## config.mk

```make
export PLATFORM = asap7
export DESIGN_NAME = fir_tap_sequencer_flat
export DESIGN_NICKNAME = d
export VERILOG_FILES = /design/src/rtl/fir_pkg.sv /design/src/rtl/fir_tap_sequencer_if.sv /design/src/rtl/fir_tap_store.sv /design/src/rtl/fir_tap_sequencer.sv /design/src/flat_wrapper.sv
export SDC_FILE = /design/constraint.sdc
export NUM_CORES = 1
export LEC_CHECK = 0
export BUFFER_PORTS_ARGS = -buffer_cell BUFx2_ASAP7_75t_R
export CORE_ASPECT_RATIO = 0.8
export CORE_MARGIN = 2
export CORE_UTILIZATION = 50
export CORNER = BC
export CTS_CLUSTER_SIZE = 25
export DETAILED_ROUTE_END_ITERATION = 16
export PLACE_DENSITY = 0.69
export SYNTH_ARGS = -nofsm -noshare
export SYNTH_HDL_FRONTEND = slang
export SYNTH_SLANG_ARGS = --single-unit
```

## constraint.sdc

```tcl
# times in ps, capacitances in fF
create_clock -name clk -period 300 [get_ports clk]
set_clock_uncertainty 5 [all_clocks]
set_input_delay 15 -clock clk [delete_from_list [all_inputs] [get_ports clk]]
set_output_delay 15 -clock clk [all_outputs]
set_load 0.5 [all_outputs]
```

## src/rtl/fir_pkg.sv

```systemverilog
`default_nettype none
// ============================================================================
//  Module      : fir_pkg
//  Description : Shared types and defaults for the FIR tap sequencer:
//                sequencer state encoding, default geometry and the
//                accumulator width derivation.
//  Revision    : 1.0 - initial release
// ============================================================================
package fir_pkg;

  localparam int C_DEF_TAPS = 4;
  localparam int C_DEF_DW   = 8;
  localparam int C_DEF_CW   = 8;

  typedef enum logic [1:0] {
    IDLE  = 2'd0,
    RUN   = 2'd1,
    DRAIN = 2'd2,
    HOLD  = 2'd3
  } fir_state_t;

  // Full product width plus one growth bit per doubling of the tap count,
  // so the sum of all taps can never overflow.
  function automatic int acc_width(input int dw, input int cw, input int taps);
    return dw + cw + $clog2(taps);
  endfunction

endpackage
`default_nettype wire

```

## src/rtl/fir_tap_sequencer_if.sv

```systemverilog
`default_nettype none
// ============================================================================
//  Module      : fir_tap_sequencer_if
//  Description : Bundle of the sequencer's coefficient port, sample stream,
//                MAC strobes and result stream. The slave modport is the
//                sequencer's view, the master modport the surrounding logic.
//  Revision    : 1.0 - initial release
// ============================================================================
interface fir_tap_sequencer_if import fir_pkg::*; #(
  parameter int DW    = C_DEF_DW,
  parameter int CW    = C_DEF_CW,
  parameter int IDX_W = $clog2(C_DEF_TAPS),
  parameter int ACCW  = acc_width(C_DEF_DW, C_DEF_CW, C_DEF_TAPS)
) ();

  logic                    cfg_we;
  logic [IDX_W-1:0]        cfg_idx;
  logic signed [CW-1:0]    cfg_data;
  logic                    cfg_ack;

  logic                    s_valid;
  logic signed [DW-1:0]    s_data;
  logic                    s_ready;

  logic signed [DW-1:0]    tap_sample;
  logic signed [CW-1:0]    tap_coef;
  logic                    mac_en;
  logic                    mac_clr;
  logic signed [ACCW-1:0]  acc_in;

  logic                    m_valid;
  logic signed [ACCW-1:0]  m_data;
  logic                    m_ready;

  modport slave (
    input  cfg_we, cfg_idx, cfg_data,
    output cfg_ack,
    input  s_valid, s_data,
    output s_ready,
    output tap_sample, tap_coef, mac_en, mac_clr,
    input  acc_in,
    output m_valid, m_data,
    input  m_ready
  );

  modport master (
    output cfg_we, cfg_idx, cfg_data,
    input  cfg_ack,
    output s_valid, s_data,
    input  s_ready,
    input  tap_sample, tap_coef, mac_en, mac_clr,
    output acc_in,
    input  m_valid, m_data,
    output m_ready
  );

endinterface
`default_nettype wire

```

## src/rtl/fir_tap_store.sv

```systemverilog
`default_nettype none
// ============================================================================
//  Module      : fir_tap_store
//  Description : Sample delay line and coefficient register file with a
//                single tap-indexed read port. Entry 0 holds the newest
//                sample; a shift strobe moves every entry one place older.
//  Revision    : 1.0 - initial release
// ============================================================================
module fir_tap_store import fir_pkg::*; #(
  parameter int TAPS  = C_DEF_TAPS,
  parameter int DW    = C_DEF_DW,
  parameter int CW    = C_DEF_CW,
  parameter int IDX_W = $clog2(TAPS)
) (
  input  logic                   clk,
  input  logic                   rst_n,
  input  logic                   shift_en,
  input  logic signed [DW-1:0]   shift_data,
  input  logic                   coef_we,
  input  logic [IDX_W-1:0]       coef_idx,
  input  logic signed [CW-1:0]   coef_data,
  input  logic [IDX_W-1:0]       rd_idx,
  output logic signed [DW-1:0]   rd_sample,
  output logic signed [CW-1:0]   rd_coef
);

  logic signed [DW-1:0] w_dline [TAPS];
  logic signed [CW-1:0] w_coef  [TAPS];

  for (genvar k = 0; k < TAPS; k++) begin : g_tap
    logic signed [DW-1:0] r_d;
    logic signed [CW-1:0] r_c;

    if (k == 0) begin : g_head
      // Newest sample enters the head of the delay line
      always_ff @(posedge clk or negedge rst_n) begin
        if (!rst_n)        r_d <= '0;
        else if (shift_en) r_d <= shift_data;
      end
    end else begin : g_body
      // Older entries take their younger neighbour's value
      always_ff @(posedge clk or negedge rst_n) begin
        if (!rst_n)        r_d <= '0;
        else if (shift_en) r_d <= w_dline[k-1];
      end
    end

    // Coefficient k loads only when addressed; out-of-range indices match no entry
    always_ff @(posedge clk or negedge rst_n) begin
      if (!rst_n)                                  r_c <= '0;
      else if (coef_we && (coef_idx == IDX_W'(k))) r_c <= coef_data;
    end

    assign w_dline[k] = r_d;
    assign w_coef[k]  = r_c;
  end

  assign rd_sample = w_dline[rd_idx];
  assign rd_coef   = w_coef[rd_idx];

endmodule
`default_nettype wire

```

## src/rtl/fir_tap_sequencer.sv

```systemverilog
`default_nettype none
// ============================================================================
//  Module      : fir_tap_sequencer
//  Description : Time-multiplexes one external 1-cycle registered MAC over
//                all FIR taps. Accepts a sample, runs TAPS accumulate cycles,
//                waits one drain cycle for the last product, then holds the
//                result on a valid/ready output until taken.
//  Revision    : 1.0 - initial release
// ============================================================================
module fir_tap_sequencer import fir_pkg::*; #(
  parameter int TAPS  = C_DEF_TAPS,
  parameter int DW    = C_DEF_DW,
  parameter int CW    = C_DEF_CW,
  parameter int IDX_W = $clog2(TAPS),
  parameter int ACCW  = acc_width(DW, CW, TAPS)
) (
  input  logic                clk,
  input  logic                rst_n,
  fir_tap_sequencer_if.slave  bus
);

  localparam logic [IDX_W-1:0] C_LAST = IDX_W'(TAPS - 1);

  fir_state_t              r_state;
  logic [IDX_W-1:0]        r_cnt;
  logic                    r_mac_en;
  logic                    r_mac_clr;
  logic                    r_s_ready;
  logic                    r_m_valid;
  logic signed [ACCW-1:0]  r_m_data;
  logic                    r_cfg_ack;

  logic                    w_accept;
  logic                    w_cfg_wr;
  logic signed [DW-1:0]    w_tap_sample;
  logic signed [CW-1:0]    w_tap_coef;

  // s_ready is only ever high in IDLE, so it alone qualifies the accept
  assign w_accept = bus.s_valid & r_s_ready;
  // Coefficients may only change while no sample is in flight
  assign w_cfg_wr = bus.cfg_we & (r_state == IDLE);

  fir_tap_store #(
    .TAPS  (TAPS),
    .DW    (DW),
    .CW    (CW),
    .IDX_W (IDX_W)
  ) u_store (
    .clk        (clk),
    .rst_n      (rst_n),
    .shift_en   (w_accept),
    .shift_data (bus.s_data),
    .coef_we    (w_cfg_wr),
    .coef_idx   (bus.cfg_idx),
    .coef_data  (bus.cfg_data),
    .rd_idx     (r_cnt),
    .rd_sample  (w_tap_sample),
    .rd_coef    (w_tap_coef)
  );

  // Sequencer FSM: sample intake, tap counting, MAC strobes and result capture
  always_ff @(posedge clk or negedge rst_n) begin
    if (!rst_n) begin
      r_state   <= IDLE;
      r_cnt     <= '0;
      r_mac_en  <= 1'b0;
      r_mac_clr <= 1'b0;
      r_s_ready <= 1'b0;
      r_m_valid <= 1'b0;
      r_m_data  <= '0;
    end else begin
      case (r_state)
        IDLE: begin
          if (w_accept) begin
            r_state   <= RUN;
            r_cnt     <= '0;
            r_mac_en  <= 1'b1;
            r_mac_clr <= 1'b1;
            r_s_ready <= 1'b0;
          end else begin
            r_s_ready <= 1'b1;
          end
        end
        RUN: begin
          // Only the first tap loads the MAC; the rest accumulate
          r_mac_clr <= 1'b0;
          if (r_cnt == C_LAST) begin
            r_state  <= DRAIN;
            r_mac_en <= 1'b0;
          end else begin
            r_cnt <= r_cnt + 1'b1;
          end
        end
        DRAIN: begin
          // Last product has landed in the MAC register by this edge
          r_m_data  <= bus.acc_in;
          r_m_valid <= 1'b1;
          r_state   <= HOLD;
        end
        HOLD: begin
          if (bus.m_ready) begin
            r_m_valid <= 1'b0;
            r_s_ready <= 1'b1;
            r_state   <= IDLE;
          end
        end
        default: begin
          r_state   <= IDLE;
          r_mac_en  <= 1'b0;
          r_mac_clr <= 1'b0;
          r_m_valid <= 1'b0;
          r_s_ready <= 1'b0;
        end
      endcase
    end
  end

  // One-cycle acknowledge for every write taken in IDLE, even to an unused index
  always_ff @(posedge clk or negedge rst_n) begin
    if (!rst_n) r_cfg_ack <= 1'b0;
    else        r_cfg_ack <= w_cfg_wr;
  end

  assign bus.cfg_ack    = r_cfg_ack;
  assign bus.s_ready    = r_s_ready;
  assign bus.tap_sample = w_tap_sample;
  assign bus.tap_coef   = w_tap_coef;
  assign bus.mac_en     = r_mac_en;
  assign bus.mac_clr    = r_mac_clr;
  assign bus.m_valid    = r_m_valid;
  assign bus.m_data     = r_m_data;

endmodule
`default_nettype wire

```

## src/flat_wrapper.sv

```systemverilog
// flat-port wrapper written by rule: the top's interface ports become plain ports
module fir_tap_sequencer_flat import fir_pkg::*;
#(
  parameter int TAPS  = C_DEF_TAPS,
  parameter int DW    = C_DEF_DW,
  parameter int CW    = C_DEF_CW,
  parameter int IDX_W = $clog2(TAPS),
  parameter int ACCW  = acc_width(DW, CW, TAPS)
)
  (clk, rst_n, bus_cfg_we, bus_cfg_idx, bus_cfg_data, bus_cfg_ack, bus_s_valid, bus_s_data, bus_s_ready, bus_tap_sample, bus_tap_coef, bus_mac_en, bus_mac_clr, bus_acc_in, bus_m_valid, bus_m_data, bus_m_ready);
  fir_tap_sequencer_if #(.DW(DW), .CW(CW), .IDX_W(IDX_W), .ACCW(ACCW)) bus_i ();
  input  logic clk;
  input  logic rst_n;
  input wire logic [$bits(bus_i.cfg_we)-1:0] bus_cfg_we;
  input wire logic [$bits(bus_i.cfg_idx)-1:0] bus_cfg_idx;
  input wire logic [$bits(bus_i.cfg_data)-1:0] bus_cfg_data;
  output wire logic [$bits(bus_i.cfg_ack)-1:0] bus_cfg_ack;
  input wire logic [$bits(bus_i.s_valid)-1:0] bus_s_valid;
  input wire logic [$bits(bus_i.s_data)-1:0] bus_s_data;
  output wire logic [$bits(bus_i.s_ready)-1:0] bus_s_ready;
  output wire logic [$bits(bus_i.tap_sample)-1:0] bus_tap_sample;
  output wire logic [$bits(bus_i.tap_coef)-1:0] bus_tap_coef;
  output wire logic [$bits(bus_i.mac_en)-1:0] bus_mac_en;
  output wire logic [$bits(bus_i.mac_clr)-1:0] bus_mac_clr;
  input wire logic [$bits(bus_i.acc_in)-1:0] bus_acc_in;
  output wire logic [$bits(bus_i.m_valid)-1:0] bus_m_valid;
  output wire logic [$bits(bus_i.m_data)-1:0] bus_m_data;
  input wire logic [$bits(bus_i.m_ready)-1:0] bus_m_ready;
  assign bus_i.cfg_we = bus_cfg_we;
  assign bus_i.cfg_idx = bus_cfg_idx;
  assign bus_i.cfg_data = bus_cfg_data;
  assign bus_cfg_ack = bus_i.cfg_ack;
  assign bus_i.s_valid = bus_s_valid;
  assign bus_i.s_data = bus_s_data;
  assign bus_s_ready = bus_i.s_ready;
  assign bus_tap_sample = bus_i.tap_sample;
  assign bus_tap_coef = bus_i.tap_coef;
  assign bus_mac_en = bus_i.mac_en;
  assign bus_mac_clr = bus_i.mac_clr;
  assign bus_i.acc_in = bus_acc_in;
  assign bus_m_valid = bus_i.m_valid;
  assign bus_m_data = bus_i.m_data;
  assign bus_i.m_ready = bus_m_ready;
  fir_tap_sequencer #(.TAPS(TAPS), .DW(DW), .CW(CW), .IDX_W(IDX_W), .ACCW(ACCW)) u_core (.clk(clk), .rst_n(rst_n), .bus(bus_i));
endmodule
```

==> flow_metrics.tcl, run 1 <==
set metrics [dict create \
    outcome "finished clean" \
    async_flop_share 1.00 \
    final_max_slew_viol_count 0 \
    drtAntennaViolNets 0 \
    rsz0062_at_grt "false" \
    die_x_um 16.9 \
    synthAdderAreaFrac 0 \
    areaGrowthSynthToFinish_pct 26.6 \
    grt_pass1_wl_um 2250 \
    fmax_ghz 3.78 \
    routabilityCongestion 0.531 \
    rows 37 \
    leakage_uw 0.0384 \
    cts_resized 0 \
    end_kind "primary output" \
    grtUsageTotal 0.0718 \
    ys_ff_latch 91 \
    viasPerCell 6.34 \
    finalCritPeriodShare 0.883 \
    synthesis.area_um2 66.3 \
    grt_max_degree 50 \
    setup_viol 0 \
    hp-class "in -> reg" \
    min_from "bus_s_valid" \
    ff2ff_path_depth 5 \
    cts_max_level 3 \
    r2r_start "u_core.r_state[1]$_DFFE_PN0P_" \
    pin_count 80 \
    cts.path.max_buffers 2 \
    portBuffers 79 \
    hold_end "u_core.u_store.g_tap[2].r_d[3]$_DFFE_PN0P_" \
    ys_seq_area_frac 0.521 \
    yosysTopAreaCell "DFFASRHQNx1" \
    clock_latency_ps 48 \
    worstSetupStartpointType "register" \
    vdd_drop_max_mv 6.87 \
    start_util 0.518 \
    syn-instance-count 455 \
    maxCapViolations 0 \
    slew-limit-headroom 0.653 \
    period_needed_ps 265 \
    rrSetupSlack_ps 76 \
    synth_flop_cell "DFFASRHQNx1" \
    overflow 0 \
    core_um2 128 \
    numCtsBuffers 9 \
    synthTopCellsByCount "DFFASRHQNx1, AO21x1, INVx1, AND3x1, NOR2x1" \
    cts_sinks 91 \
    hpwl_um 932 \
    r2r_end "u_core.u_store.g_tap[0].r_c[7]$_DFFE_PN0P_" \
    vias 4936 \
    hold_viol_final 0 \
    timing.setup.tns_ps 0 \
    cts.reportedPaths.clkPinSlew_ps 20 \
    drive_gt1_frac 0.353 \
    synth_comb_area_leader "compound AO/OA/AOI/OAI gates" \
    crit_fanout 21 \
    yosys-top-cells-area "DFFASRHQNx1, AO21x1, AND3x1" \
    critPathKind "reg -> out" \
    drcViolationCount 0 \
    ys_types 19 \
    required_ps 280 \
    die_area_um2 241 \
    synth_xor_area_frac 0 \
    synth-simple-area-share 0.166 \
    n_antenna_cell 0 \
    fillers 691 \
    drt-total-wl_um 1420 \
    holdPathStages 3 \
    worst_slew_pin_slew_ps 111 \
    synth_compound_area_frac 0.219 \
    chipHeight_um 14.3 \
    startpoint "u_core.r_cnt[1]$_DFFE_PN0P_" \
    drtPass1Iterations 4 \
    final_net_count 741 \
    synth_top_area_share 0.521 \
    cts_root_buffer "BUFx4" \
    detail_route.wl_per_cell_um 1.83 \
    first_global_vias 4379 \
    arrival_ps 245 \
    cts_tree "built" \
    p_per_area_mw_per_mm2 29500 \
    yosysMostFrequentCell "DFFASRHQNx1" \
    drt_iter0_markers 136 \
    yosysWarningCount 1 \
    avgSynthCellArea_um2 0.146 \
    power_uw 2480 \
]
==> registers in the layout, summed over array words and instances, names as in the netlist <==
register / cells
u_core.r_state: 2
u_core.bus.cfg_ack: 1
u_core.bus.s_ready: 1
u_core.bus.mac_en: 1
u_core.r_cnt: 2
u_core.bus.mac_clr: 1
u_core.bus.m_data: 18
u_core.u_store.g_tap.r_d: 32
u_core.u_store.g_tap.r_c: 32
u_core.bus.m_valid: 1
==> metrics by stage <==
step / util / worst slack, ps / area (um^2) / hold slack (ps) / std cells
after floorplan: - / 125 / 70.2 / -6.90 / 545
after global placement: 0.589 / 87.6 / 75.3 / 25.0 / 673
after detailed placement: 0.589 / 89.9 / 75.3 / 24.2 / 673
after CTS: 0.655 / 34.6 / 83.7 / 0.0267 / 776
after global routing: 0.656 / 21.9 / 83.9 / 0.197 / 779
final: 0.656 / 35.1 / 83.9 / 2.00 / 779
==> power breakdown <==
group	switching [uW]	total [uW]	leakage (uW)	internal (uW)
Clock	145	307	0.00161	162
Combinational	548	1210	0.0260	658
Sequential	175	962	0.0108	787
Total	868	2480	0.0384	1610
==> per-layer routing <==
metal | GRT usage | routed length, um
M2 | 0.173 | 565
M3 | 0.133 | 662
M4 | 0.0279 | 159
M5 | 0.0194 | 35
M6 | 0 | 0
M7 | 0 | 0
==> cell families (layout without fill, tap and decap cells) <==
| group | count (synthesis) | in the layout |
|---|---|---|
| AND/OR/NAND/NOR | 126 | 126 |
| flip-flops | 91 | 91 |
| other | 1 | 91 |
| buffers and inverters | 89 | 249 |
| AO/OA/AOI/OAI | 148 | 148 |
==> critical path: stages (launching register included) <==
cell         delay [ps]
DFFASRHQNx1          41
BUFx3                28
INVx1                44
OA211x2              48
AO21x1               17
BUFx2                14
==> area by class of cell <==
cell class                 instances  area [um^2]  area share
inverter                          54         2.36      0.0281
tie                               91         3.98      0.0474
multi-input combinational        274         25.5       0.304
timing repair buffer             179         13.4       0.159
clock buffer                      16         2.00      0.0238
tap                               74         2.16      0.0257
sequential                        91         34.5       0.411
==> worst max-delay path by stage <==
stage                                                  to  depth (start not counted)
6_report                                bus_tap_sample[0]                          5
5_1_grt                                 bus_tap_sample[0]                          5
4_1_cts                                 bus_tap_sample[0]                          5
3_5_place_dp                            bus_tap_sample[0]                          5
3_3_place_gp                            bus_tap_sample[0]                          5
2_1_floorplan  u_core.u_store.g_tap[0].r_c[5]$_DFFE_PN0P_                          8
==> timing repair <==
| action | in CTS | in global routing |
|---|---|---|
| hold buffers | 87 | 3 |
| setup buffers | 0 | 0 |
| endpoints found under the hold margin | 86 | 9 |
==> cells in the final DEF, fill, tap and decap left out, types with 18 or more instances in the layout <==
cell type    instances
TIEHIx1             91
OA211x2             18
NAND2x1             35
AO21x1              81
BUFx2              171
AND3x1              40
INVx1               54
OA21x2              19
NOR2x1              40
DFFASRHQNx1         91
Power figures use the tool's default switching activity.
==> run 2, diff against run 1 <==
--- a/config.mk
+++ b/config.mk
@@ -8,11 +8,12 @@
 export BUFFER_PORTS_ARGS = -buffer_cell BUFx2_ASAP7_75t_R
 export CORE_ASPECT_RATIO = 0.8
 export CORE_MARGIN = 2
-export CORE_UTILIZATION = 50
+export CORE_UTILIZATION = 37
 export CORNER = BC
 export CTS_CLUSTER_SIZE = 25
 export DETAILED_ROUTE_END_ITERATION = 16
-export PLACE_DENSITY = 0.69
+export PLACE_DENSITY = 0.54
+export REMOVE_ABC_BUFFERS = 1
 export SYNTH_ARGS = -nofsm -noshare
 export SYNTH_HDL_FRONTEND = slang
 export SYNTH_SLANG_ARGS = --single-unit
==> run 2 against run 1 <==
  * The run now ends with hold timing unresolved
  * Sequential share of layout area increased by 0.079 points
  * Critical endpoint is now bus_tap_sample[5]
  * Clock power fell by 5%
  * Setup slack gained 2.5 ps
  * Sequential cell count stayed put
  * Count of clock-buffer cells in the layout is 4 lower
  * Power is 0.94% lower
  * Maximum frequency grew 0.95%
  * Final area shrank 0.19%
  * Routed wire length increased by 4.6%
  * Highest routed layer unchanged
  * Combinational power hardly changed
  * Largest cell class unchanged
  * Core utilization fell by 17 points
  * Global-route usage is 1.3 points lower
==> flow_metrics.tcl, run 2 (synthesis results as in run 1) <==
set metrics [dict create \
    final_common_cell "BUFx2" \
    failed_checks "hold timing" \
    grt_max_degree 44 \
    outcome "finished with violations" \
    die_area_um2 303 \
    drt-total-wl_um 1490 \
    arrival_ps 242 \
    startpoint "u_core.r_cnt[0]$_DFFE_PN0P_" \
    cts_root_buffer "BUFx4" \
    drtPass1Iterations 4 \
    place_area_um2 75.6 \
    worst_slack_ps 37.7 \
    rows 43 \
    drtAntennaViolNets 0 \
    critPathKind "reg -> out" \
    fin_area_um2 83.7 \
    slew-limit-headroom 0.664 \
    pin_count 80 \
    hold_viol_final 1 \
    place_inst 684 \
    hpwl_um 981 \
    areaGrowthSynthToFinish_pct 26.4 \
    rsz0062_at_grt "false" \
    start_util 0.383 \
    n_antenna_cell 0 \
    cts_sinks 91 \
    cts.reportedPaths.clkPinSlew_ps 21 \
    routabilityCongestion 0.536 \
    place_ws_ps 90.4 \
    chipHeight_um 16.0 \
    hold_buffers 85 \
    drive_gt1_frac 0.349 \
    viasPerCell 6.25 \
    fmax_ghz 3.81 \
    core_um2 173 \
    hp-class "in -> async" \
    cts_tree "built" \
    hold_ws_ps -0.915 \
    detail_route.wl_per_cell_um 1.89 \
    overflow 0 \
    most-common-layout-cells "BUFx2, DFFASRHQNx1, TIEHIx1" \
    first_global_vias 4444 \
    numCtsBuffers 9 \
    vias 4916 \
    die_x_um 19.0 \
    cts_resized 0 \
    portBuffers 79 \
    vdd_drop_max_mv 8.21 \
    drcViolationCount 0 \
    crit_fanout 24 \
    cts_max_level 3 \
    worst_slew_pin_slew_ps 107 \
    grtUsageTotal 0.0590 \
    maxCapViolations 0 \
    timing.setup.tns_ps 0 \
    final_max_slew_viol_count 0 \
    clock_latency_ps 49 \
    post-cts-setup-buffers 0 \
    required_ps 280 \
    cts.path.max_buffers 2 \
    finalCritPeriodShare 0.874 \
    grt_pass1_wl_um 2350 \
    final_net_count 737 \
    period_needed_ps 262 \
    setup_viol 0 \
    r2r_start "u_core.r_state[1]$_DFFE_PN0P_" \
    worstSetupStartpointType "register" \
    instances_no_fill 786 \
    end_kind "primary output" \
    leakage_uw 0.0381 \
    drt_iter0_markers 167 \
    p_per_area_mw_per_mm2 29300 \
]
run 2: cell types whose count changed in the layout (fill, tap and decap cells not counted):
cell    before  now
BUFx2      171  166
BUFx8        4    1
INVx3        0    2
BUFx12       1    2
BUFx3        7    6
INVx4        0    1
run 2: layout make-up:
class                           count  area, um^2
Clock inverter                      3       0.233
Inverter                           54        2.36
Tap cell                           86        2.51
Sequential cell                    91        34.5
Fill cell                         921        89.3
Tie cell                           91        3.98
Clock buffer                       12        1.56
Multi-Input combinational cell    274        25.5
Timing Repair Buffer              175        13.1
run 2: power breakdown:
part	switching, uW	internal [uW]	total, uW
Clock	154	137	291
Combinational	550	653	1200
Sequential	172	787	958
run 2: critical path: stages (launching register included):
cell and delay, ps:
DFFASRHQNx1 77, BUFx3 41, NAND2x1 9, OA211x2 27, AO21x1 16, BUFx2 13
run 2: layer usage:
metal | wire length [um] | track usage | vias to the layer above
M6 | 0 | 0 | 0
M7 | 0 | 0 | -
M4 | 123 | 0.0237 | 38
M1 | - | - | 1877
M2 | 630 | 0.142 | 2755
M5 | 35 | 0.0110 | 0
M3 | 700 | 0.112 | 246
run 2: stage by stage:
step,utilization,total power [uW]
after floorplan,-,1840
after detailed placement,0.437,2140
after global placement,0.437,2140
after global routing,0.484,2560
after CTS,0.483,2470
final,0.484,2450
run 2: worst paths after layout:
kind / end / slack [ps] / cells past startpoint
worst max-delay path: bus_tap_sample[5] / 38 / 5
worst min-delay path: u_core.u_store.g_tap[3].r_d[5]$_DFFE_PN0P_ / -0.9 / 4
worst max register to register: u_core.u_store.g_tap[0].r_c[4]$_DFFE_PN0P_ / 76 / 5
worst min register to register: u_core.u_store.g_tap[2].r_d[0]$_DFFE_PN0P_ / 39 / 1
max in group asynchronous: u_core.u_store.g_tap[0].r_d[4]$_DFFE_PN0P_ / 255 / 4
min in group clk: u_core.u_store.g_tap[1].r_c[7]$_DFFE_PN0P_ / 0.9 / 4
==> run 3, diff against run 2 <==
--- a/config.mk
+++ b/config.mk
@@ -5,6 +5,7 @@
 export SDC_FILE = /design/constraint.sdc
 export NUM_CORES = 1
 export LEC_CHECK = 0
+export ABC_AREA = 1
 export BUFFER_PORTS_ARGS = -buffer_cell BUFx2_ASAP7_75t_R
 export CORE_ASPECT_RATIO = 0.8
 export CORE_MARGIN = 2
@@ -12,7 +13,7 @@
 export CORNER = BC
 export CTS_CLUSTER_SIZE = 25
 export DETAILED_ROUTE_END_ITERATION = 16
-export PLACE_DENSITY = 0.54
+export PLACE_DENSITY = 0.64
 export REMOVE_ABC_BUFFERS = 1
 export SYNTH_ARGS = -nofsm -noshare
 export SYNTH_HDL_FRONTEND = slang
==> run 3 against run 2 <==
  * Sequential cell count unchanged
  * Highest routed layer unchanged
  * Non-clock buffer count grew 14
  * Sequential share of layout area is 2.6 points lower
  * Area after synthesis increased by 4.8%
  * Register-to-register slack lost 19 ps
  * The run now ends clean
  * Largest cell class unchanged
  * Hold slack gained 3.0 ps
  * First-iteration DRC count is 19% lower
  * Global-route usage rose by 0.18 points
  * Count of clock-buffer cells in the layout fell by 1
  * Maximum frequency rose by 8.1%
==> flow_metrics.tcl, run 3 <==
set metrics [dict create \
    outcome "finished clean" \
    arrival_ps 273 \
    fillers 938 \
    rsz0062_at_grt "false" \
    post-cts-setup-buffers 0 \
    final_util 0.494 \
    yosysTopAreaCell "DFFASRHQNx1" \
    critPathKind "reg -> reg" \
    cts.path.max_buffers 2 \
    cts_sinks 91 \
    setup_viol 0 \
    min_from "bus_cfg_data[4]" \
    synth_top_area_share 0.497 \
    hp-class "in -> reg" \
    portBuffers 79 \
    first_global_vias 4922 \
    holdPathStages 5 \
    yosysWarningCount 1 \
    worstSetupStartpointType "register" \
    fmax_ghz 4.12 \
    r2r_start "u_core.r_state[1]$_DFFE_PN0P_" \
    slew-limit-headroom 0.598 \
    synth_flop_cell "DFFASRHQNx1" \
    grt_max_degree 36 \
    areaGrowthSynthToFinish_pct 28.6 \
    most-common-layout-cells "BUFx2, AO21x1, DFFASRHQNx1, TIEHIx1, INVx1" \
    ff2ff_path_depth 5 \
    hold_viol_final 0 \
    vdd_drop_max_mv 5.27 \
    rows 44 \
    period_needed_ps 243 \
    viasPerCell 6.28 \
    syn-instance-count 479 \
    ys_types 22 \
    synthesis.area_um2 69.5 \
    clock_latency_ps 49 \
    vias 5232 \
    drive_gt1_frac 0.298 \
    chipHeight_um 16.3 \
    final_net_count 781 \
    timing.setup.tns_ps 0 \
    cts_root_buffer "BUFx4" \
    async_flop_share 1.00 \
    multi_input_area_um2 29.9 \
    power_uw 2470 \
    grt_pass1_wl_um 2490 \
    hpwl_um 1030 \
    drtPass1Iterations 4 \
    yosys-top-cells-area "DFFASRHQNx1, AO21x1, OAI21x1" \
    die_x_um 19.3 \
    yosysMostFrequentCell "AO21x1" \
    finalCritPeriodShare 0.809 \
    place_ws_ps 64.4 \
    die_area_um2 314 \
    ys_ff_latch 91 \
    rrSetupSlack_ps 57 \
    drt-total-wl_um 1540 \
    required_ps 331 \
    hold_ws_ps 2.10 \
    overflow 0 \
    routabilityCongestion 0.566 \
    avgSynthCellArea_um2 0.145 \
    worst_slew_pin_slew_ps 129 \
    core_um2 181 \
    start_util 0.384 \
    drt_iter0_markers 136 \
    crit_fanout 19 \
    synthTopCellsByCount "AO21x1, DFFASRHQNx1, INVx1, OAI21x1, NAND2x1" \
    detail_route.wl_per_cell_um 1.85 \
    cts.reportedPaths.clkPinSlew_ps 21 \
    drcViolationCount 0 \
    final_max_slew_viol_count 0 \
    pin_count 80 \
    maxCapViolations 0 \
    n_antenna_cell 0 \
    end_kind "register" \
    leakage_uw 0.0379 \
    cts_tree "built" \
    seq_area_um2 34.5 \
    final_common_cell "BUFx2" \
    cts_max_level 3 \
    ys_seq_area_frac 0.497 \
    numCtsBuffers 9 \
    drtAntennaViolNets 0 \
    grtUsageTotal 0.0608 \
    p_per_area_mw_per_mm2 27600 \
    r2r_end "u_core.u_store.g_tap[3].r_c[6]$_DFFE_PN0P_" \
    worst_slack_ps 57.2 \
    hold_end "u_core.u_store.g_tap[0].r_c[4]$_DFFE_PN0P_" \
]
## run 3: layer usage
metal | wire length [um] | share of wire | track usage | up-vias
M7 | 0 | 0 | 0 | -
M6 | 0 | 0 | 0 | 0
M5 | 48 | 0.031 | 0.0148 | 0
M4 | 191 | 0.12 | 0.0334 | 49
M3 | 715 | 0.46 | 0.116 | 308
M2 | 585 | 0.38 | 0.133 | 2872
M1 | - | - | - | 2003
## run 3: per-stage QoR
stage          instances  area [um^2]
6_report             833         89.3
3_3_place_gp         716         80.2
3_5_place_dp         716         80.2
2_1_floorplan        540         71.1
5_1_grt              833         89.3
4_1_cts              833         89.3
## run 3: worst max path at each step
stage	from	endpoint	cells past startpoint
after floorplan	u_core.r_cnt[0]$_DFFE_PN0P_	bus_tap_coef[0]	4
after global placement	u_core.r_state[0]$_DFFE_PN0P_	u_core.u_store.g_tap[2].r_c[1]$_DFFE_PN0P_	5
after detailed placement	u_core.r_state[1]$_DFFE_PN0P_	u_core.u_store.g_tap[3].r_c[6]$_DFFE_PN0P_	5
after CTS	u_core.r_state[1]$_DFFE_PN0P_	u_core.u_store.g_tap[3].r_c[6]$_DFFE_PN0P_	5
after global routing	u_core.r_state[1]$_DFFE_PN0P_	u_core.u_store.g_tap[2].r_c[3]$_DFFE_PN0P_	5
final	u_core.r_state[1]$_DFFE_PN0P_	u_core.u_store.g_tap[3].r_c[6]$_DFFE_PN0P_	5
## run 3: cell type report
class	instances	share of cell area
flip-flops and latches	91	0.386
multi-input cells	298	0.335
repair buffers	189	0.156
tie cells	91	0.0446
inverters	60	0.0297
well taps	88	0.0287
clock buffers	11	0.0149
clock inverters	5	0.00457
## run 3: worst max-delay path: stages (launching register included)
cell	delay, ps
DFFASRHQNx1	62
NAND2x2	38
NOR2x2	38
NAND2x2	48
OAI21x1	19
NAND2x2	12
## run 3: logic make-up (layout without fill, tap and decap cells)
logic type      count (synthesis)  count (layout)  synth area share
compound gates                186             186             0.258
flops                          91              91             0.497
simple gates                  112             112             0.173
buf+inv                        89             265            0.0720
other cells                     1              91          0.000630
## run 3: power by group
part,total [uW],switching (uW),leakage [uW],internal [uW]
clock,281,162,0.00136,119
combinational,1280,637,0.0262,640
sequential,907,167,0.0103,739
## run 3: repair_timing
item / in CTS / in global routing
hold buffers: 101 / 0
hold endpoints to repair: 117 / 0
gates resized for setup: 0 / 0
